Note: the PDK is modified. The flow below ran on IHP SG13G2 with a modified .lib file, in which the cells' delays, pin capacitances and power were randomly rescaled. The results are therefore not those of the original IHP SG13G2. The other PDK files (.lef, .gds, wire RC) are unchanged.

### config.mk
export PLATFORM = ihp-sg13g2
export DESIGN_NAME = uart_rx_ctrl_flat
export DESIGN_NICKNAME = d
export VERILOG_FILES = /design/src/rtl/uart_rx_ctrl_if.sv /design/src/rtl/uart_rx_ctrl.sv /design/src/flat_wrapper.sv
export SDC_FILE = /design/constraint.sdc
export NUM_CORES = 1
export LEC_CHECK = 0
export BUFFER_PORTS_ARGS = -buffer_cell sg13g2_buf_2
export CAP_MARGIN = 20
export CORE_ASPECT_RATIO = 0.75
export CORE_MARGIN = 24
export CORE_UTILIZATION = 48
export CTS_CLUSTER_SIZE = 8
export DETAILED_ROUTE_END_ITERATION = 8
export LIB_FILES = /design/modified/sg13g2_stdcell_typ_1p20V_25C.lib
export PLACE_DENSITY = 0.8
export SYNTH_ARGS = -nofsm -noshare
export SYNTH_HDL_FRONTEND = slang
export SYNTH_SLANG_ARGS = --single-unit
### constraint.sdc
create_clock -name i_clk -period 1 [get_ports i_clk]
set_input_delay 0.1 -clock i_clk [delete_from_list [all_inputs] [get_ports i_clk]]
set_output_delay 0.1 -clock i_clk [all_outputs]
set_load 0.02 [all_outputs]
### src/rtl/uart_rx_ctrl_if.sv
// rtl/uart_rx_ctrl_if.sv - SoC-side receive FIFO access bus for uart_rx_ctrl
interface uart_rx_ctrl_if #(
  parameter int DATA       = 8,
  parameter int DEPTH_LOG2 = 2
);
  logic [DATA-1:0]     o_data;
  logic                o_valid;
  logic                i_rd;
  logic [DEPTH_LOG2:0] o_count;
  logic                o_overrun;
  logic                i_clr_overrun;
  logic                i_flush;

  // slave: the controller that owns the FIFO
  modport slave (
    output o_data, o_valid, o_count, o_overrun,
    input  i_rd, i_clr_overrun, i_flush
  );

  // master: the SoC-side reader
  modport master (
    input  o_data, o_valid, o_count, o_overrun,
    output i_rd, i_clr_overrun, i_flush
  );
endinterface

### src/rtl/uart_rx_ctrl.sv
// rtl/uart_rx_ctrl.sv - UART receive sequencer: tick gen, pin sync, idle gating, byte FIFO (optional UART_RX_CTRL_STATS_EN)
module uart_rx_ctrl #(
  parameter int DATA       = 8,
  parameter int DIV_W      = 16,
  parameter int OSR        = 16,
  parameter int IDLE_BITS  = 2,
  parameter int DEPTH_LOG2 = 2
) (
  input  logic             i_clk,
  input  logic             i_rst,
  input  logic             i_en,
  input  logic [DIV_W-1:0] i_divisor,
  input  logic             i_rx_pin,
  output logic             o_rx_sync,
  output logic             o_os_tick,
  output logic             o_core_rst,
  input  logic [DATA-1:0]  i_core_data,
  input  logic             i_core_ready,
  output logic [1:0]       o_state,
`ifdef UART_RX_CTRL_STATS_EN
  output logic [15:0]      o_byte_count,
  output logic [7:0]       o_drop_count,
`endif
  uart_rx_ctrl_if.slave    bus
);

  localparam int DEPTH       = 1 << DEPTH_LOG2;
  localparam int IDLE_TARGET = IDLE_BITS * OSR;
  localparam int IDLE_W      = $clog2(IDLE_TARGET + 1);
  localparam int PTR_W       = DEPTH_LOG2 + 1;

  typedef enum logic [1:0] {
    ST_OFF  = 2'd0,
    ST_SYNC = 2'd1,
    ST_RUN  = 2'd2
  } state_t;

  logic              rx_meta;
  logic [DIV_W-1:0]  div_cnt;
  state_t            state, state_nxt;
  logic [IDLE_W-1:0] idle_cnt, idle_nxt;
  logic              ready_q;
  logic [PTR_W-1:0]  wr_ptr, rd_ptr, count;
  logic [DATA-1:0]   mem [DEPTH];
  logic              full, empty, new_byte, do_push, do_pop, drop;
  logic              overrun;

  // Two-flop synchroniser, preset high so the line looks idle out of reset
  always_ff @(posedge i_clk or posedge i_rst) begin
    if (i_rst) begin
      rx_meta   <= 1'b1;
      o_rx_sync <= 1'b1;
    end else begin
      rx_meta   <= i_rx_pin;
      o_rx_sync <= rx_meta;
    end
  end

  // Oversample tick; >= compare lets a shrunken divisor fire at once instead of wrapping
  always_ff @(posedge i_clk or posedge i_rst) begin
    if (i_rst) begin
      div_cnt   <= '0;
      o_os_tick <= 1'b0;
    end else if (!i_en) begin
      div_cnt   <= '0;
      o_os_tick <= 1'b0;
    end else if (div_cnt >= i_divisor) begin
      div_cnt   <= '0;
      o_os_tick <= 1'b1;
    end else begin
      div_cnt   <= div_cnt + DIV_W'(1);
      o_os_tick <= 1'b0;
    end
  end

  // FSM state and idle-time counter registers
  always_ff @(posedge i_clk or posedge i_rst) begin
    if (i_rst) begin
      state    <= ST_OFF;
      idle_cnt <= '0;
    end else begin
      state    <= state_nxt;
      idle_cnt <= idle_nxt;
    end
  end

  // Next state: core is released only after IDLE_BITS bit times of unbroken high line
  always_comb begin
    state_nxt = state;
    idle_nxt  = idle_cnt;
    if (!i_en) begin
      state_nxt = ST_OFF;
      idle_nxt  = '0;
    end else begin
      case (state)
        ST_OFF: begin
          state_nxt = ST_SYNC;
          idle_nxt  = '0;
        end
        ST_SYNC: begin
          if (o_os_tick) begin
            idle_nxt = o_rx_sync ? idle_cnt + IDLE_W'(1) : '0;
            if (idle_nxt == IDLE_W'(IDLE_TARGET)) state_nxt = ST_RUN;
          end
        end
        ST_RUN:  state_nxt = ST_RUN;
        default: state_nxt = ST_OFF;
      endcase
    end
  end

  assign o_state    = state;
  assign o_core_rst = (state != ST_RUN);

  assign count    = wr_ptr - rd_ptr;
  assign full     = (count == PTR_W'(DEPTH));
  assign empty    = (count == '0);
  assign new_byte = i_core_ready && !ready_q && (state == ST_RUN);
  assign do_pop   = bus.i_rd && !empty && !bus.i_flush;
  assign do_push  = new_byte && !bus.i_flush && (!full || do_pop);
  assign drop     = new_byte && !bus.i_flush && full && !do_pop;

  // Previous core ready level for rising-edge detection
  always_ff @(posedge i_clk or posedge i_rst) begin
    if (i_rst) ready_q <= 1'b0;
    else       ready_q <= i_core_ready;
  end

  // FIFO pointers; flush drops everything including a same-cycle push
  always_ff @(posedge i_clk or posedge i_rst) begin
    if (i_rst) begin
      wr_ptr <= '0;
      rd_ptr <= '0;
    end else if (bus.i_flush) begin
      rd_ptr <= wr_ptr;
    end else begin
      if (do_push) wr_ptr <= wr_ptr + PTR_W'(1);
      if (do_pop)  rd_ptr <= rd_ptr + PTR_W'(1);
    end
  end

  // FIFO storage; on push+pop at full the write lands in the slot being vacated
  always_ff @(posedge i_clk) begin
    if (do_push) mem[wr_ptr[DEPTH_LOG2-1:0]] <= i_core_data;
  end

  // Sticky overrun; a new drop beats a same-cycle clear
  always_ff @(posedge i_clk or posedge i_rst) begin
    if (i_rst)                  overrun <= 1'b0;
    else if (drop)              overrun <= 1'b1;
    else if (bus.i_clr_overrun) overrun <= 1'b0;
  end

  assign bus.o_count   = count;
  assign bus.o_valid   = !empty;
  assign bus.o_data    = empty ? '0 : mem[rd_ptr[DEPTH_LOG2-1:0]];
  assign bus.o_overrun = overrun;

`ifdef UART_RX_CTRL_STATS_EN
  // Accepted-byte counter wraps; drop counter saturates
  always_ff @(posedge i_clk or posedge i_rst) begin
    if (i_rst) begin
      o_byte_count <= '0;
      o_drop_count <= '0;
    end else begin
      if (do_push) o_byte_count <= o_byte_count + 16'd1;
      if (drop && o_drop_count != 8'hFF) o_drop_count <= o_drop_count + 8'd1;
    end
  end
`endif

endmodule

### src/flat_wrapper.sv
// flat-port wrapper written by rule: the top's interface ports become plain ports
module uart_rx_ctrl_flat 
#(
  parameter int DATA       = 8,
  parameter int DIV_W      = 16,
  parameter int OSR        = 16,
  parameter int IDLE_BITS  = 2,
  parameter int DEPTH_LOG2 = 2
)
  (i_clk, i_rst, i_en, i_divisor, i_rx_pin, o_rx_sync, o_os_tick, o_core_rst, i_core_data, i_core_ready, o_state, bus_o_data, bus_o_valid, bus_o_count, bus_o_overrun, bus_i_rd, bus_i_clr_overrun, bus_i_flush);
  uart_rx_ctrl_if #(.DATA(DATA), .DEPTH_LOG2(DEPTH_LOG2)) bus_i ();
  input  logic i_clk;
  input  logic i_rst;
  input  logic i_en;
  input  logic [DIV_W-1:0] i_divisor;
  input  logic i_rx_pin;
  output logic o_rx_sync;
  output logic o_os_tick;
  output logic o_core_rst;
  input  logic [DATA-1:0] i_core_data;
  input  logic i_core_ready;
  output logic [1:0] o_state;
  output wire logic [$bits(bus_i.o_data)-1:0] bus_o_data;
  output wire logic [$bits(bus_i.o_valid)-1:0] bus_o_valid;
  output wire logic [$bits(bus_i.o_count)-1:0] bus_o_count;
  output wire logic [$bits(bus_i.o_overrun)-1:0] bus_o_overrun;
  input wire logic [$bits(bus_i.i_rd)-1:0] bus_i_rd;
  input wire logic [$bits(bus_i.i_clr_overrun)-1:0] bus_i_clr_overrun;
  input wire logic [$bits(bus_i.i_flush)-1:0] bus_i_flush;
  assign bus_o_data = bus_i.o_data;
  assign bus_o_valid = bus_i.o_valid;
  assign bus_o_count = bus_i.o_count;
  assign bus_o_overrun = bus_i.o_overrun;
  assign bus_i.i_rd = bus_i_rd;
  assign bus_i.i_clr_overrun = bus_i_clr_overrun;
  assign bus_i.i_flush = bus_i_flush;
  uart_rx_ctrl #(.DATA(DATA), .DIV_W(DIV_W), .OSR(OSR), .IDLE_BITS(IDLE_BITS), .DEPTH_LOG2(DEPTH_LOG2)) u_core (.i_clk(i_clk), .i_rst(i_rst), .i_en(i_en), .i_divisor(i_divisor), .i_rx_pin(i_rx_pin), .o_rx_sync(o_rx_sync), .o_os_tick(o_os_tick), .o_core_rst(o_core_rst), .i_core_data(i_core_data), .i_core_ready(i_core_ready), .o_state(o_state), .bus(bus_i));
endmodule
### ihp-sg13g2_excerpts/config.mk
# Excerpt of ihp-sg13g2/config.mk
# A value set with ?= is a default, which the design's own settings replace.
export DONT_USE_CELLS += \
sg13g2_lgcp_1 \
sg13g2_sighold \
sg13g2_slgcp_1 \
sg13g2_dfrbp_2
export CORE_MARGIN ?= 17.5
export PLACE_DENSITY ?= 0.65
export MIN_ROUTING_LAYER    ?= Metal2
export MAX_ROUTING_LAYER    ?= Metal5
### ihp-sg13g2_excerpts/tech.lef
# Excerpt of ihp-sg13g2/lef/sg13g2_tech.lef
LAYER Metal2
  TYPE ROUTING ;
  DIRECTION VERTICAL ;
  PITCH 0.48 ;
  WIDTH 0.20 ;
END Metal2
LAYER Metal3
  TYPE ROUTING ;
  DIRECTION HORIZONTAL ;
  PITCH 0.42 ;
  WIDTH 0.20 ;
END Metal3
LAYER Metal4
  TYPE ROUTING ;
  DIRECTION VERTICAL ;
  PITCH 0.48 ;
  WIDTH 0.20 ;
END Metal4
LAYER Metal5
  TYPE ROUTING ;
  DIRECTION HORIZONTAL ;
  PITCH 0.42 ;
  WIDTH 0.20 ;
END Metal5
# Excerpt of ihp-sg13g2/lef/sg13g2_stdcell.lef
SITE CoreSite
  CLASS CORE ;
  SIZE 0.48 BY 3.78 ;
END CoreSite
### ihp-sg13g2_excerpts/setRC.tcl
# Excerpt of ihp-sg13g2/setRC.tcl
# kohm/um and pF/um, for estimates until the routed wires are extracted.
set_layer_rc -layer Metal2 -resistance 2.53519E-03 -capacitance 1.69121E-04
set_layer_rc -layer Metal3 -resistance 1.54329E-03 -capacitance 1.82832E-04
set_layer_rc -layer Metal4 -resistance 6.31424E-04 -capacitance 1.66454E-04
set_layer_rc -layer Metal5 -resistance 6.84051E-04 -capacitance 8.57431E-05
set_wire_rc -signal -resistance 2.07259E-03 -capacitance 1.73072E-04
set_wire_rc -clock -resistance 2.48603E-03 -capacitance 1.44812E-04
### ihp-sg13g2_excerpts/modified/cells.lib
/* modified .lib (not the original values) */
/* An excerpt, not the whole library; the values are the modified ones that the flow read. Cells:
   for some kinds of gate, the type with the most total area after synthesis of the first run. It
   also covers part of the worst setup path after synthesis of the first run. Some of that path's
   arcs have their delay table, with only the index points near the path's slews and loads. Where
   several tables fit an arc's edges, the slowest sets its delay; tables that set no delay on this
   path are left out. The other tables are samples, cut to their first index points. Everything else
   is left out. */
/* /design/modified/sg13g2_stdcell_typ_1p20V_25C.lib (modified) */
library (sg13g2_stdcell_typ_1p20V_25C) {
  delay_model : table_lookup;
  capacitive_load_unit (1,pf);
  leakage_power_unit : "1pW";
  time_unit : "1ns";
  voltage_unit : "1V";
  nom_voltage : 1.2;
  power_lut_template (POWER_7x7ds1) {
    variable_1 : input_transition_time;
    variable_2 : total_output_net_capacitance;
  }
  lu_table_template (TIMING_DELAY_7x7ds1) {
    variable_1 : input_net_transition;
    variable_2 : total_output_net_capacitance;
  }
  power_lut_template (passive_POWER_7x1ds1) {
    variable_1 : input_transition_time;
  }
  cell (sg13g2_a21oi_1) {
    area : 9.072;
    cell_leakage_power : 72.1205;
    pin (Y) {
      direction : "output";
      function : "!((A1*A2)+B1)";
      timing () {
        related_pin : "A1";
        timing_sense : negative_unate;
        timing_type : combinational;
        cell_rise (TIMING_DELAY_7x7ds1) {
          index_1 ("0.0186, 0.0966, 0.174");
          index_2 ("0.001, 0.0234, 0.039");
          values ( \
            "0.041281, 0.157259, 0.236488", \
            "0.0639301, 0.185823, 0.265425", \
            "0.0763282, 0.209838, 0.290453" \
          );
        }
      }
    }
    pin (A1) {
      direction : "input";
      capacitance : 0.00310434;
    }
    pin (A2) {
      direction : "input";
      capacitance : 0.00314097;
    }
    pin (B1) {
      direction : "input";
      capacitance : 0.00296464;
    }
  }
  cell (sg13g2_and2_1) {
    area : 9.072;
    cell_leakage_power : 68.805;
    pin (X) {
      direction : "output";
      function : "(A*B)";
    }
    pin (A) {
      direction : "input";
      capacitance : 0.00175437;
    }
    pin (B) {
      direction : "input";
      capacitance : 0.00174992;
    }
  }
  cell (sg13g2_and4_1) {
    area : 14.5152;
    pin (X) {
      direction : "output";
      function : "(A*B*C*D)";
      timing () {
        related_pin : "C";
        timing_sense : positive_unate;
        timing_type : combinational;
        cell_rise (TIMING_DELAY_7x7ds1) {
          index_1 ("0.0966, 0.174, 0.3294, 0.6408");
          index_2 ("0.001, 0.0234");
          values ( \
            "0.10987, 0.165818", \
            "0.124326, 0.181043", \
            "0.147086, 0.205918", \
            "0.181032, 0.243551" \
          );
        }
      }
    }
    pin (A) {
      direction : "input";
      capacitance : 0.00163514;
    }
    pin (B) {
      direction : "input";
      capacitance : 0.0017221;
    }
    pin (C) {
      direction : "input";
      capacitance : 0.00171892;
    }
    pin (D) {
      direction : "input";
      capacitance : 0.00172441;
    }
  }
  cell (sg13g2_buf_4) {
    area : 14.5152;
    cell_leakage_power : 131.568;
    pin (X) {
      direction : "output";
      function : "A";
      timing () {
        related_pin : "A";
        timing_sense : positive_unate;
        timing_type : combinational;
        cell_rise (TIMING_DELAY_7x7ds1) {
          index_1 ("0.0186, 0.0966");
          index_2 ("0.001, 0.0936, 0.156");
          values ( \
            "0.0659023, 0.136219, 0.177159", \
            "0.104683, 0.176099, 0.216827" \
          );
        }
      }
    }
    pin (A) {
      direction : "input";
      capacitance : 0.00362811;
    }
  }
  cell (sg13g2_dfrbpq_1) {
    area : 48.9888;
    cell_leakage_power : 265.468;
    pin (Q) {
      direction : "output";
      function : "IQ";
      timing () {
        related_pin : "CLK";
        timing_sense : non_unate;
        timing_type : rising_edge;
        cell_rise (TIMING_DELAY_7x7ds1) {
          index_1 ("0.0186, 0.0966");
          index_2 ("0.001, 0.0234, 0.039, 0.0648");
          values ( \
            "0.0844085, 0.11964, 0.143031, 0.181841", \
            "0.104697, 0.140239, 0.163692, 0.202309" \
          );
        }
      }
    }
    pin (CLK) {
      direction : "input";
      capacitance : 0.00240962;
      internal_power () {
        rise_power (passive_POWER_7x1ds1) {
          index_1 ("0.0186, 0.0966");
          values ( \
            "0.00673855, 0.0065029" \
          );
        }
      }
    }
    pin (D) {
      direction : "input";
      capacitance : 0.00123507;
    }
    pin (RESET_B) {
      direction : "input";
      capacitance : 0.00442539;
    }
    ff (IQ,IQN) {
      clear : "RESET_B'";
      clocked_on : "CLK";
      next_state : "D";
    }
  }
  cell (sg13g2_inv_1) {
    area : 5.4432;
    cell_leakage_power : 45.3623;
    pin (Y) {
      direction : "output";
      function : "!(A)";
      timing () {
        related_pin : "A";
        timing_sense : negative_unate;
        timing_type : combinational;
        cell_rise (TIMING_DELAY_7x7ds1) {
          index_1 ("0.0186, 0.0966");
          index_2 ("0.001, 0.0234");
          values ( \
            "0.0146009, 0.0602768", \
            "0.0282817, 0.0904391" \
          );
        }
      }
    }
    pin (A) {
      direction : "input";
      capacitance : 0.00301082;
    }
  }
  cell (sg13g2_mux2_1) {
    area : 18.144;
    cell_leakage_power : 192.144;
    pin (X) {
      direction : "output";
      function : "(!S*A0)+(S*A1)";
      timing () {
        related_pin : "S";
        timing_sense : negative_unate;
        timing_type : combinational;
        when : "(A0 * !A1)";
        cell_fall (TIMING_DELAY_7x7ds1) {
          index_1 ("0.0186, 0.0966");
          index_2 ("0.001, 0.0234, 0.039");
          values ( \
            "0.11643, 0.171935, 0.202281", \
            "0.144473, 0.199917, 0.230367" \
          );
        }
      }
      internal_power () {
        related_pin : "S";
        rise_power (POWER_7x7ds1) {
          index_1 ("0.0186, 0.0966, 0.174");
          index_2 ("0.001, 0.0234, 0.039");
          values ( \
            "0.00971214, 0.0101194, 0.0101488", \
            "0.00961441, 0.010001, 0.0100635", \
            "0.00958103, 0.00989186, 0.00995777" \
          );
        }
      }
    }
    pin (A0) {
      direction : "input";
      capacitance : 0.00241908;
    }
    pin (A1) {
      direction : "input";
      capacitance : 0.00250961;
    }
    pin (S) {
      direction : "input";
      capacitance : 0.00439377;
    }
  }
  cell (sg13g2_nand2_1) {
    area : 7.2576;
    cell_leakage_power : 51.9972;
    pin (Y) {
      direction : "output";
      function : "!(A*B)";
    }
    pin (A) {
      direction : "input";
      capacitance : 0.0024819;
    }
    pin (B) {
      direction : "input";
      capacitance : 0.00256118;
    }
  }
  cell (sg13g2_nand2b_1) {
    area : 9.072;
    pin (Y) {
      direction : "output";
      function : "!(!A_N*B)";
      timing () {
        related_pin : "B";
        timing_sense : negative_unate;
        timing_type : combinational;
        cell_fall (TIMING_DELAY_7x7ds1) {
          index_1 ("0.0186, 0.0966");
          index_2 ("0.0234, 0.039");
          values ( \
            "0.0755284, 0.111983", \
            "0.0957406, 0.132723" \
          );
        }
      }
    }
    pin (A_N) {
      direction : "input";
      capacitance : 0.00192827;
    }
    pin (B) {
      direction : "input";
      capacitance : 0.00260182;
    }
  }
  cell (sg13g2_nor3_1) {
    area : 9.072;
    cell_leakage_power : 38.9845;
    pin (Y) {
      direction : "output";
      function : "!(A+B+C)";
    }
    pin (A) {
      direction : "input";
      capacitance : 0.00316153;
    }
    pin (B) {
      direction : "input";
      capacitance : 0.00317337;
    }
    pin (C) {
      direction : "input";
      capacitance : 0.0030437;
    }
  }
  cell (sg13g2_nor4_1) {
    area : 10.8864;
    pin (Y) {
      direction : "output";
      function : "!(A+B+C+D)";
      timing () {
        related_pin : "D";
        timing_sense : negative_unate;
        timing_type : combinational;
        cell_rise (TIMING_DELAY_7x7ds1) {
          index_1 ("0.0186, 0.0966");
          index_2 ("0.001, 0.0234, 0.039");
          values ( \
            "0.0427694, 0.20441, 0.314455", \
            "0.0574442, 0.219696, 0.330255" \
          );
        }
      }
    }
    pin (A) {
      direction : "input";
      capacitance : 0.00313609;
    }
    pin (B) {
      direction : "input";
      capacitance : 0.00315315;
    }
    pin (C) {
      direction : "input";
      capacitance : 0.00312095;
    }
    pin (D) {
      direction : "input";
      capacitance : 0.00297422;
    }
  }
  cell (sg13g2_o21ai_1) {
    area : 9.072;
    cell_leakage_power : 54.4552;
    pin (Y) {
      direction : "output";
      function : "!((A1+A2)*B1)";
      timing () {
        related_pin : "A1";
        timing_sense : negative_unate;
        timing_type : combinational;
        cell_rise (TIMING_DELAY_7x7ds1) {
          index_1 ("0.0186, 0.0966, 0.174");
          index_2 ("0.001, 0.0234");
          values ( \
            "0.0561469, 0.187847", \
            "0.0800926, 0.215067", \
            "0.0956626, 0.238363" \
          );
        }
      }
    }
    pin (A1) {
      direction : "input";
      capacitance : 0.00357384;
    }
    pin (A2) {
      direction : "input";
      capacitance : 0.00354104;
    }
    pin (B1) {
      direction : "input";
      capacitance : 0.00340221;
    }
  }
  cell (sg13g2_or2_1) {
    area : 9.072;
    cell_leakage_power : 81.5754;
    pin (X) {
      direction : "output";
      function : "(A+B)";
      timing () {
        related_pin : "A";
        timing_sense : positive_unate;
        timing_type : combinational;
        cell_rise (TIMING_DELAY_7x7ds1) {
          index_1 ("0.0186, 0.0966, 0.174");
          index_2 ("0.001, 0.0234, 0.039");
          values ( \
            "0.038893, 0.0844153, 0.114384", \
            "0.064536, 0.110419, 0.140425", \
            "0.0810729, 0.127556, 0.157533" \
          );
        }
      }
    }
    pin (A) {
      direction : "input";
      capacitance : 0.00232062;
    }
    pin (B) {
      direction : "input";
      capacitance : 0.00215929;
    }
  }
  cell (sg13g2_tiehi) {
    area : 7.2576;
    cell_leakage_power : 40.6463;
    pin (L_HI) {
      direction : "output";
      function : "1";
    }
  }
  cell (sg13g2_xor2_1) {
    area : 14.5152;
    cell_leakage_power : 77.6231;
    pin (X) {
      direction : "output";
      function : "(A^B)";
      timing () {
        related_pin : "A";
        timing_sense : non_unate;
        timing_type : combinational;
        cell_rise (TIMING_DELAY_7x7ds1) {
          index_1 ("0.0186, 0.0966, 0.174");
          index_2 ("0.001, 0.0234, 0.039");
          values ( \
            "0.0334739, 0.10868, 0.160189", \
            "0.0497836, 0.127547, 0.179223", \
            "0.0597645, 0.143429, 0.195538" \
          );
        }
      }
      internal_power () {
        related_pin : "B";
        rise_power (POWER_7x7ds1) {
          index_1 ("0.0186, 0.0966");
          index_2 ("0.001, 0.0234, 0.039");
          values ( \
            "0.00682783, 0.00642551, 0.00621752", \
            "0.00615823, 0.00610489, 0.00597051" \
          );
        }
      }
    }
    pin (A) {
      direction : "input";
      capacitance : 0.00580272;
    }
    pin (B) {
      direction : "input";
      capacitance : 0.00518697;
    }
  }
}
(results with the modified .lib)
Use of the excerpt's cells after synthesis of the first run
Cells by type
  dfrbpq_1: number 67, area 3282.2 um^2
  mux2_1: number 32, area 580.6 um^2
  xor2_1: number 15, area 217.7 um^2
  o21ai_1: number 19, area 172.4 um^2
  nor3_1: number 18, area 163.3 um^2
  nand2_1: number 18, area 130.6 um^2
  inv_1: number 21, area 114.3 um^2
  and2_1: number 12, area 108.9 um^2
  nand2b_1: number 11, area 99.8 um^2
  and4_1: number 6, area 87.1 um^2
  a21oi_1: number 8, area 72.6 um^2
  buf_4: number 5, area 72.6 um^2
  nor4_1: number 2, area 21.8 um^2
  or2_1: number 1, area 9.1 um^2
  tiehi: number 1, area 7.3 um^2
  other types (15): number 85, area 1126.6 um^2
  total: number 321, area 6266.8 um^2

Slew, load and delay along the worst setup path after synthesis of the first run
Ideal clock, no wire load.
Launch
  kind: reg2reg
  launch clock arrival: 0.0000 ns
Arc by arc
  dfrbpq_1: arc CLK to Q, edge in and out rise to rise, input transition 0.0000 ns, load 0.0314 pF, arc delay 0.1267 ns
  nand2b_1: arc B to Y, edge in and out rise to fall, input transition 0.0729 ns, load 0.0262 pF, arc delay 0.0962 ns
  nor4_1: arc D to Y, edge in and out fall to rise, input transition 0.0919 ns, load 0.0147 pF, arc delay 0.1558 ns
  and4_1: arc C to X, edge in and out rise to rise, input transition 0.1829 ns, load 0.0038 pF, arc delay 0.1327 ns
  buf_4: arc A to X, edge in and out rise to rise, input transition 0.0294 ns, load 0.0407 pF, arc delay 0.1015 ns
  mux2_1: arc S to X, edge in and out rise to fall, input transition 0.0531 ns, load 0.0012 pF, arc delay 0.1294 ns
At the end point
  arrival time: 0.7422 ns
  required time: 0.9354 ns
  slack: 0.1932 ns

(results with the modified .lib)
==> results of run 1 <==
layer usage:
layer	global-route usage, %	vias up
Metal2	16.1	1174
Metal4	0	0
Metal5	0	-
Metal1	-	1396
Metal3	9.39	32
kinds of logic (layout without fill, tap and decap cells):
kind of cell	Yosys count	count (layout)	share of synthesized area (%)
other	1	32	0.116
DFF	67	67	52.4
and+or+nand+nor	109	109	15.8
buffers and inverters	36	137	4.52
AOI/OAI and AO/OA	39	39	6.40
muxes	40	40	14.1
xor gates and xnor gates	29	29	6.72
report_power, final:
group / internal, mW / switching [mW]
clock: 1.17 / 0.731
combinational: 0.332 / 0.265
sequential: 2.24 / 0.0390
total: 3.74 / 1.04
synthesized netlist by cell type, drive strengths merged, types with 12 or more instances:
library cell | instances | area share, %
dfrbpq | 67 | 52
mux2 | 32 | 9.3
inv | 23 | 2.1
o21ai | 19 | 2.8
nand2 | 18 | 2.1
nor3 | 18 | 2.6
xor2 | 15 | 3.5
xnor2 | 14 | 3.2
buf | 13 | 2.4
and2 | 12 | 1.7
nor2 | 12 | 1.4
cells in the final DEF (no fill, tap or decap), types with 2 or more instances in the layout:
master and count:
nand4_1 7, buf_1 11, a22oi_1 3, nand2_1 17, buf_8 19, inv_1 21, mux2_1 32, buf_4 2
a221oi_1 5, buf_2 67, nor2_1 12, dlygate4sd3_1 14, a21oi_1 8, nand3_1 10, a21o_1 4, nor4_1 2
nor2b_1 10, dfrbpq_1 64, xnor2_1 14, xor2_1 15, tiehi 32, mux4_1 8, dfrbpq_2 3, nand2b_1 11
nor3_1 18, o21ai_1 19, and4_1 6, and2_1 12
final cells by class:
type | count | area [um2] | share of cell area (%)
multi-input cells | 217 | 2700 | 34.7
flip-flops and latches | 67 | 3290 | 42.2
inverters | 23 | 132 | 1.70
clock buffers | 30 | 510 | 6.54
repair buffers | 84 | 929 | 11.9
tie cells | 32 | 232 | 2.98
state kept, by name, summed over array words and instances, names as in the netlist:
signal / flops
u_core.o_os_tick: 1
u_core.o_rx_sync: 1
u_core.div_cnt: 16
u_core.idle_cnt: 6
u_core.rd_ptr: 3
u_core.mem: 32
u_core.bus.o_overrun: 1
u_core.wr_ptr: 3
u_core.ready_q: 1
u_core.rx_meta: 1
u_core.o_state: 2
timing repair:
action | in CTS | in global routing
gates resized for setup | 9 | 5
hold endpoints to repair | 47 | 0
pin swaps | 0 | 1
hold buffers | 14 | 0
setup buffers | 0 | 3
endpoints found under the setup margin | 6 | 6
through the flow:
step / setup WS, ns / TNS [ns] / util, %
3_3_place_gp: 0.104 / 0 / 56.0
2_1_floorplan: 0.193 / 0 / -
3_5_place_dp: 0.0542 / 0 / 56.0
4_1_cts: 0.00152 / 0 / 62.2
6_report: 0.0460 / 0 / 62.7
5_1_grt: -0.0134 / -0.0178 / 62.7
final timing paths:
kind                       slack [ns]                   end  depth (start not counted)              start
setup / recovery                 0.05         bus_o_data[2]                          4   u_core.rd_ptr[0]
hold / removal                   0.02     u_core.div_cnt[5]                          2              i_rst
setup reg to reg                 0.08     u_core.div_cnt[9]                          7  u_core.div_cnt[1]
hold reg to reg                  0.10      u_core.o_rx_sync                          0     u_core.rx_meta
max in group asynchronous        0.71  u_core.bus.o_overrun                          4              i_rst
min in group i_clk               0.02      u_core.o_os_tick                          4      i_divisor[15]
==> out/metrics.cfg, run 1 <==
[floorplan]
ios=50
die_h_um=147
rows=25
die_area_um2=26400
start_util_pct=50.4
tapCellCount=0
dieWidth_um=180
coreArea_um2=12400

[grt]
grt_max_degree=17
overflow=0
grt_pass1_wl_mm=18.6
first_global_vias=2854
track_usage_pct=6.20
antenna_found_initial=0

[synthesis]
synthDistinctLibCells=30
syn_inst=321
synth-seq-cells=67
netlist_area_um2=6270
synthFlopType=dfrbpq_1
synth_warnings=1
synth_area_per_cell_um2=19.5
synth_seq_area_share_pct=52.4

[clock_tree]
root_buffer=buf_4
numCtsBuffers=17
h-tree-depth=4
clkLatencyLatePin_ns=0.30
clk_path_buf_depth=2
clkTransAtPathRegs_ns=0.03
clock_sinks=67
cts_tree=built

[detailed_routing]
dr.pass1.iters=4
routed.top_layer=Metal4
drt_iter0_markers=206
num_vias=2602
drc=0
routed-wl-metal3_mm=4.64
wl_per_cell_um=25.4
ant_nets=0
via_per_inst=5.74
wl_mm=11.5
route.metal4.wl_um=140
wl_metal2_mm=6.74

[timing]
fin_crit_sh_pct=95.4
worst_pin_slew_ns=0.191
slew_headroom_pct=92.4
final.min_clock_period_ns=0.954
fin_worst_skew_ns=0.00564
finalSetupViolations=0
hold_viol=0
hold-worst-slack_ns=0.0239
drv_fanout=1
fmax_ghz=1.05
slew_viol_final=0

[worst_setup_path]
worstPathCellList=buf_2 > mux4_1 > and2_1 > buf_2
crit_path_max_incr_delay_ns=0.18
crit_top_cell=buf_2
crit_type=register to output port
cp_max_fo=5
critical-path-top-delay-family=buffers and inverters
startpoint_type=register
cp.arrival_ns=0.85
path_buf_inv=2
cpMaxStageDelayCell=mux4_1
endpoint_kind=output port
required_ns=0.90

[pwr]
p_per_area_nw_per_um2=613
finalPower_mw=4.77
p_leak_nw=219
peakVddDrop_v=0.00657

[placed_design]
io_buffers=49
gp_congestion=0.456
dpl-instance-area_um2=6960
post-dp-hpwl_mm=8.47
dpl.cell_count=406

[flow_run]
maxCapViolations=0

[final_layout]
syn_to_final_growth_pct=24.3
drive_gt1_share_pct=21.2
stdcell_count=453
diodes=0
n_fill_cell=609
nets=474
fin_area_um2=7790

[hold_path]
hold_path_class=primary input to async pin

[outcome]
status=finished with violations
violations=max-fanout violations

(Power assumes the default switching activity.)
==> inputs of run 2 (changes only) <==
--- a/config.mk
+++ b/config.mk
@@ -13,7 +13,7 @@
 export CTS_CLUSTER_SIZE = 8
 export DETAILED_ROUTE_END_ITERATION = 8
 export LIB_FILES = /design/modified/sg13g2_stdcell_typ_1p20V_25C.lib
-export PLACE_DENSITY = 0.8
+export PLACE_DENSITY_LB_ADDON = 0.05
 export SYNTH_ARGS = -nofsm -noshare
 export SYNTH_HDL_FRONTEND = slang
 export SYNTH_SLANG_ARGS = --single-unit
(results with the modified .lib)
==> run 2 against run 1 <==
  * The run still ends with max-fanout violations unresolved
  * Critical path depth unchanged
  * Power about the same
  * Critical path type unchanged
  * Sequential cell count unchanged
  * Cell count increased by 0.22%
  * Clock skew about the same
  * Critical endpoint unchanged
  * Die area unchanged
  * Via count decreased by 2.7%
  * Global-route usage decreased by 0.28 points
  * Core utilization about the same
  * Clock power about the same
==> out/metrics.cfg, run 2 (same netlist as run 1, synthesis figures left out) <==
[grt]
grt.metal4_usage_pct=0  ; unchanged
metal2_usage_pct=13.5  ; was 16.1%
overflow=0  ; unchanged
first_global_vias=2777  ; was 2,854
use_metal3_pct=10.5  ; was 9.39%
grt_max_degree=17  ; unchanged
antenna_found_initial=0  ; unchanged
top_usage_layer=Metal2  ; unchanged
grt_pass1_wl_mm=17.6  ; was 18.6 mm
track_usage_pct=5.92  ; was 6.20%

[detailed_routing]
wl_per_cell_um=24.3  ; was 25.4 um
wl_metal2_mm=5.59  ; was 6.74 mm
routed-wl-metal3_mm=5.38  ; was 4.64 mm
drt_iter0_markers=132  ; was 206
dr.pass1.iters=4  ; unchanged
via_per_inst=5.58  ; was 5.74
route.metal4.wl_um=55  ; was 140 um
num_vias=2533  ; was 2,602
ant_nets=0  ; unchanged
drc=0  ; unchanged
wl_mm=11.0  ; was 11.5 mm

[timing]
finalSetupTns_ns=0  ; unchanged
final.min_clock_period_ns=0.942  ; was 0.954 ns
slew_viol_final=0  ; unchanged
fin_worst_skew_ns=0.00523  ; was 0.00564 ns
fmax_ghz=1.06  ; was 1.05 GHz
hold-worst-slack_ns=0.0149  ; was 0.0239 ns
slew_headroom_pct=91.9  ; was 92.4%
fin_crit_sh_pct=94.2  ; was 95.4%
worst_pin_slew_ns=0.203  ; was 0.191 ns
drv_fanout=1  ; unchanged
hold_viol=0  ; unchanged
finalSetupViolations=0  ; unchanged
grt_setup_unrepaired=yes
fin_ws_ns=0.0579  ; was 0.0460 ns

[floorplan]
tapCellCount=0  ; unchanged
die_h_um=147  ; unchanged
rows=25  ; unchanged
dieWidth_um=180  ; unchanged
ios=50  ; unchanged
start_util_pct=50.4  ; unchanged
coreArea_um2=12400  ; unchanged
die_area_um2=26400  ; unchanged

[final_layout]
diodes=0  ; unchanged
stdcell_count=454  ; was 453
syn_to_final_growth_pct=24.3  ; about the same
fin_area_um2=7790  ; about the same
final_util_pct=62.7  ; about the same
largest_reg_flops=32  ; unchanged
final_common_cell=buf_2  ; unchanged
layout_common_cells=65 x buf_2, 63 x dfrbpq_1, 32 x mux2_1, 32 x tiehi, 21 x inv_1  ; was 67 x buf_2, 64 x dfrbpq_1, 32 x mux2_1, 32 x tiehi, 21 x inv_1
drive_gt1_share_pct=20.7  ; was 21.2%
nets=475  ; was 474

[clock_tree]
clkTransAtPathRegs_ns=0.03  ; about the same
clk_path_buf_depth=2  ; unchanged
root_buffer=buf_4  ; unchanged
clock_sinks=67  ; unchanged
cts_tree=built  ; unchanged
h-tree-depth=4  ; unchanged
numCtsBuffers=17  ; unchanged
clkLatencyLatePin_ns=0.30  ; about the same

[worst_setup_path]
cp_max_fo=8  ; was 5
required_ns=0.90  ; about the same
endpoint_kind=output port  ; unchanged
startpoint_type=register  ; unchanged
crit_type=register to output port  ; unchanged
cp.arrival_ns=0.84  ; was 0.85 ns

[placed_design]
dpl-instance-area_um2=6940  ; was 6960 um2
dpl.cell_count=406  ; unchanged
io_buffers=49  ; unchanged
gp_congestion=0.496  ; was 0.456
pre_cts_ws_ns=0.0219  ; was 0.0542 ns
post-dp-hpwl_mm=8.34  ; was 8.47 mm

[hold_path]
hold_path_class=primary input to register  ; was primary input to async pin

[pwr]
peakVddDrop_v=0.00752  ; was 0.00657 V
p_per_area_nw_per_um2=613  ; about the same
finalPower_mw=4.78  ; was 4.77 mW
p_leak_nw=221  ; was 219 nW

[flow_run]
maxCapViolations=0  ; unchanged

[outcome]
status=finished with violations  ; unchanged
violations=max-fanout violations  ; unchanged

==> run 2: cell types whose count changed in the layout (fill, tap and decap cells not counted) <==
cell	before	now
buf_1	11	14
buf_2	67	65
buf_8	19	18
dfrbpq_1	64	63
dfrbpq_2	3	4
dlygate4sd3_1	14	15
==> run 2: layout make-up <==
cell class,instances,area [um2]
clock buffers,30,510
fillers,604,4640
inverters,23,132
multi-input cells,217,2700
flip-flops and latches,67,3290
tie cells,32,232
repair buffers,85,925
==> run 2: per-layer routing <==
metal | vias to the layer above | part of all wire, %
Metal5 | - | 0
Metal1 | 1401 | -
Metal2 | 1122 | 51
Metal4 | 0 | 0.50
Metal3 | 10 | 49
==> run 2: repair_timing <==
action                                  CTS  global route
hold buffers                             15             0
endpoints found under the setup margin    6            19
endpoints found under the hold margin    47             0
resized for setup                         8             8
pin swaps                                 0             1
setup buffers                             0             3
==> run 2: worst paths after layout <==
| check | depth (start not counted) | to | slack [ns] | start |
|---|---|---|---|---|
| setup / recovery | 4 | bus_o_data[2] | 0.06 | u_core.rd_ptr[0] |
| hold / removal | 4 | u_core.rd_ptr[1] | 0.01 | bus_i_rd |
| setup reg to reg | 8 | u_core.rd_ptr[0] | 0.06 | u_core.wr_ptr[1] |
| hold reg to reg | 0 | u_core.o_rx_sync | 0.11 | u_core.rx_meta |
| max in group asynchronous | 4 | u_core.idle_cnt[1] | 0.44 | i_rst |
| min in group asynchronous | 3 | u_core.ready_q | 0.34 | i_rst |
==> run 2: critical path: stages, from the launching register on <==
cell and delay [ns]:
dfrbpq_2 0.14, buf_16 0.08, mux4_1 0.18, and2_1 0.06, buf_2 0.09
==> run 2: power by group <==
part           internal (mW)  total (mW)  switching, mW
Sequential              2.24        2.27         0.0374
Clock                   1.17        1.91          0.742
Combinational          0.334       0.590          0.257
==> inputs of run 3 (changes only) <==
==> constraint.sdc (replaced) <==
create_clock -name i_clk -period 1.2 [get_ports i_clk]
set_input_delay 0.12 -clock i_clk [delete_from_list [all_inputs] [get_ports i_clk]]
set_output_delay 0.12 -clock i_clk [all_outputs]
set_load 0.02 [all_outputs]
(results with the modified .lib)
==> run 3 against run 2 <==
  * The flow still finishes with violations (max-fanout violations)
  * Die area unchanged
  * Wire length down 1.5%
  * Sequential power down 17%
  * Hold slack worse by 0.0018 ns
  * Power down 18%
  * Critical path depth unchanged
  * First-iteration DRC count up 7.6%
  * Core utilization down 1.2 points
  * Sequential share of layout area up 0.72 points
  * Sequential cell count unchanged
  * Cell count down 1.3%
  * Via count up 1.4%
  * Critical endpoint is now bus_o_data[4]
  * Largest cell class unchanged
  * Largest power group unchanged
==> out/metrics.cfg, run 3 (same netlist as run 1, synthesis figures left out) <==
[worst_setup_path]
endpoint_kind=output port  ; unchanged
crit_type=register to output port  ; unchanged
r2r_slack_ns=0.27  ; was 0.06 ns
worst-r2r-cell-count=7  ; was 8
startpoint=u_core.rd_ptr[0]  ; unchanged
required_ns=1.08  ; was 0.90 ns
r2r_start=u_core.div_cnt[1]  ; was u_core.wr_ptr[1]
cp.arrival_ns=0.98  ; was 0.84 ns
timing.rr.end=u_core.div_cnt[6]  ; was u_core.rd_ptr[0]
startpoint_type=register  ; unchanged
crit_end=bus_o_data[4]  ; was bus_o_data[2]
cp_max_fo=7  ; was 8

[timing]
worst_pin_slew_ns=0.221  ; was 0.203 ns
fin_worst_skew_ns=0.00373  ; was 0.00523 ns
drv_fanout=1  ; unchanged
grt_setup_unrepaired=no  ; was yes
final.min_clock_period_ns=1.10
slew_viol_final=0  ; unchanged
finalSetupTns_ns=0  ; unchanged
finalSetupViolations=0  ; unchanged
fmax_ghz=0.906
slew_headroom_pct=91.2  ; was 91.9%
hold_viol=0  ; unchanged
fin_crit_sh_pct=92.0

[pwr]
p_switching_mw=0.842  ; was 1.04 mW
internal_power_mw=3.08  ; was 3.74 mW
clkPwrFrac_pct=40.6  ; was 40.0%
comb_power_share_pct=11.2  ; was 12.4%
p_per_area_nw_per_um2=513  ; was 613 nW/um2
power_frac_seq_pct=48.2  ; was 47.6%
sw_frac_of_total_pct=21.5  ; was 21.7%
p_leak_nw=223  ; was 221 nW
peakVddDrop_v=0.00354  ; was 0.00752 V

[placed_design]
post-dp-hpwl_mm=8.09  ; was 8.34 mm
gp_congestion=0.497  ; was 0.496
io_buffers=49  ; unchanged

[clock_tree]
clk_path_buf_depth=2  ; unchanged
postCtsSetupRepairBufs=0  ; unchanged
cts_tree=built  ; unchanged
clkTransAtPathRegs_ns=0.03  ; about the same
numCtsBuffers=17  ; unchanged
h-tree-depth=4  ; unchanged
clkLatencyLatePin_ns=0.30  ; about the same
root_buffer=buf_4  ; unchanged
clock_sinks=67  ; unchanged

[final_layout]
final_common_cell=dfrbpq_1  ; was buf_2
largest_reg_flops=32  ; unchanged
layout_common_cells=67 x dfrbpq_1, 65 x buf_2, 32 x mux2_1, 32 x tiehi, 21 x inv_1  ; was 65 x buf_2, 63 x dfrbpq_1, 32 x mux2_1, 32 x tiehi, 21 x inv_1
syn_to_final_growth_pct=22.0  ; was 24.3%
drive_gt1_share_pct=19.0  ; was 20.7%
nets=469  ; was 475
final_util_pct=61.5  ; was 62.7%
n_fill_cell=630  ; was 604
diodes=0  ; unchanged

[flow_run]
maxCapViolations=0  ; unchanged

[detailed_routing]
wl_per_cell_um=24.2  ; was 24.3 um
drc=0  ; unchanged
ant_nets=0  ; unchanged
dr.pass1.iters=4  ; unchanged
wl_mm=10.9  ; was 11.0 mm
num_vias=2568  ; was 2,533
via_per_inst=5.73  ; was 5.58
drt_iter0_markers=142  ; was 132

[floorplan]
coreArea_um2=12400  ; unchanged
die_area_um2=26400  ; unchanged
ios=50  ; unchanged
rows=25  ; unchanged
tapCellCount=0  ; unchanged
dieWidth_um=180  ; unchanged
die_h_um=147  ; unchanged
start_util_pct=50.4  ; unchanged

[grt]
grt.metal4_usage_pct=0  ; unchanged
antenna_found_initial=0  ; unchanged
top_usage_layer=Metal2  ; unchanged
metal2_usage_pct=13.7  ; was 13.5%
track_usage_pct=5.88  ; was 5.92%
grt_pass1_wl_mm=17.6  ; about the same
grt_max_degree=17  ; unchanged
use_metal3_pct=10.2  ; was 10.5%
first_global_vias=2803  ; was 2,777
overflow=0  ; unchanged

[outcome]
status=finished with violations  ; unchanged
violations=max-fanout violations  ; unchanged

[hold_path]
hold_path_class=primary input to register  ; unchanged

run 3: changes by cell type in the layout (fill, tap and decap cells not counted), sizes merged:
| cell | previous run | this run |
|---|---|---|
| buf | 100 | 96 |
| dlygate4sd3 | 15 | 13 |
run 3: metal layers:
metal	vias to the layer above	routed length, um
Metal5	-	0
Metal4	0	151
Metal1	1394	-
Metal2	1138	5580
Metal3	36	5120
run 3: critical path, stage by stage (launching register included):
cell,delay (ns)
dfrbpq_1,0.14
buf_2,0.18
mux4_1,0.21
and2_1,0.05
buf_2,0.08
run 3: metrics by stage:
stage	hold WS, ns	power (mW)	setup WS, ns	cell area, um2	cells
final	0.0131	3.92	0.0963	7640	448
after global routing	0.0165	4.11	0.0150	7640	448
after CTS	0.00520	3.94	0.0665	7640	448
after detailed placement	0.103	2.32	0.220	6910	405
after global placement	0.0998	2.32	0.230	6910	405
after floorplan	0.0976	2.19	0.390	6490	352
run 3: worst min path at each step:
stage / startpoint / endpoint / slack [ns] / depth (start not counted)
floorplan: u_core.rx_meta / u_core.o_rx_sync / 0.1 / 0
global placement: u_core.rx_meta / u_core.o_rx_sync / 0.1 / 0
detailed placement: u_core.rx_meta / u_core.o_rx_sync / 0.10 / 0
CTS: bus_i_rd / u_core.rd_ptr[0] / 0.005 / 4
global route: bus_i_rd / u_core.rd_ptr[0] / 0.02 / 4
finish: bus_i_rd / u_core.rd_ptr[0] / 0.01 / 4
run 3: layout make-up:
class,instances,area (um2),share of cell area [%]
multi-input cells,217,2690,35.2
clock buffers,30,510,6.67
inverters,23,132,1.73
tie cells,32,232,3.04
repair buffers,79,793,10.4
flip-flops and latches,67,3280,42.9
run 3: power groups by stage:
stage	logic, mW	clock network, mW	registers [mW]
global route	0.486	1.73	1.89
global placement	0.413	0	1.91
detailed placement	0.414	0	1.91
finish	0.440	1.59	1.89
floorplan	0.293	0	1.90
CTS	0.436	1.62	1.89
run 3: timing repair:
action / 4_1_cts / 5_1_grt
hold endpoints to repair: 46 / 0
setup endpoints to repair: 6 / 5
gates resized for setup: 1 / 2
hold buffers: 13 / 0
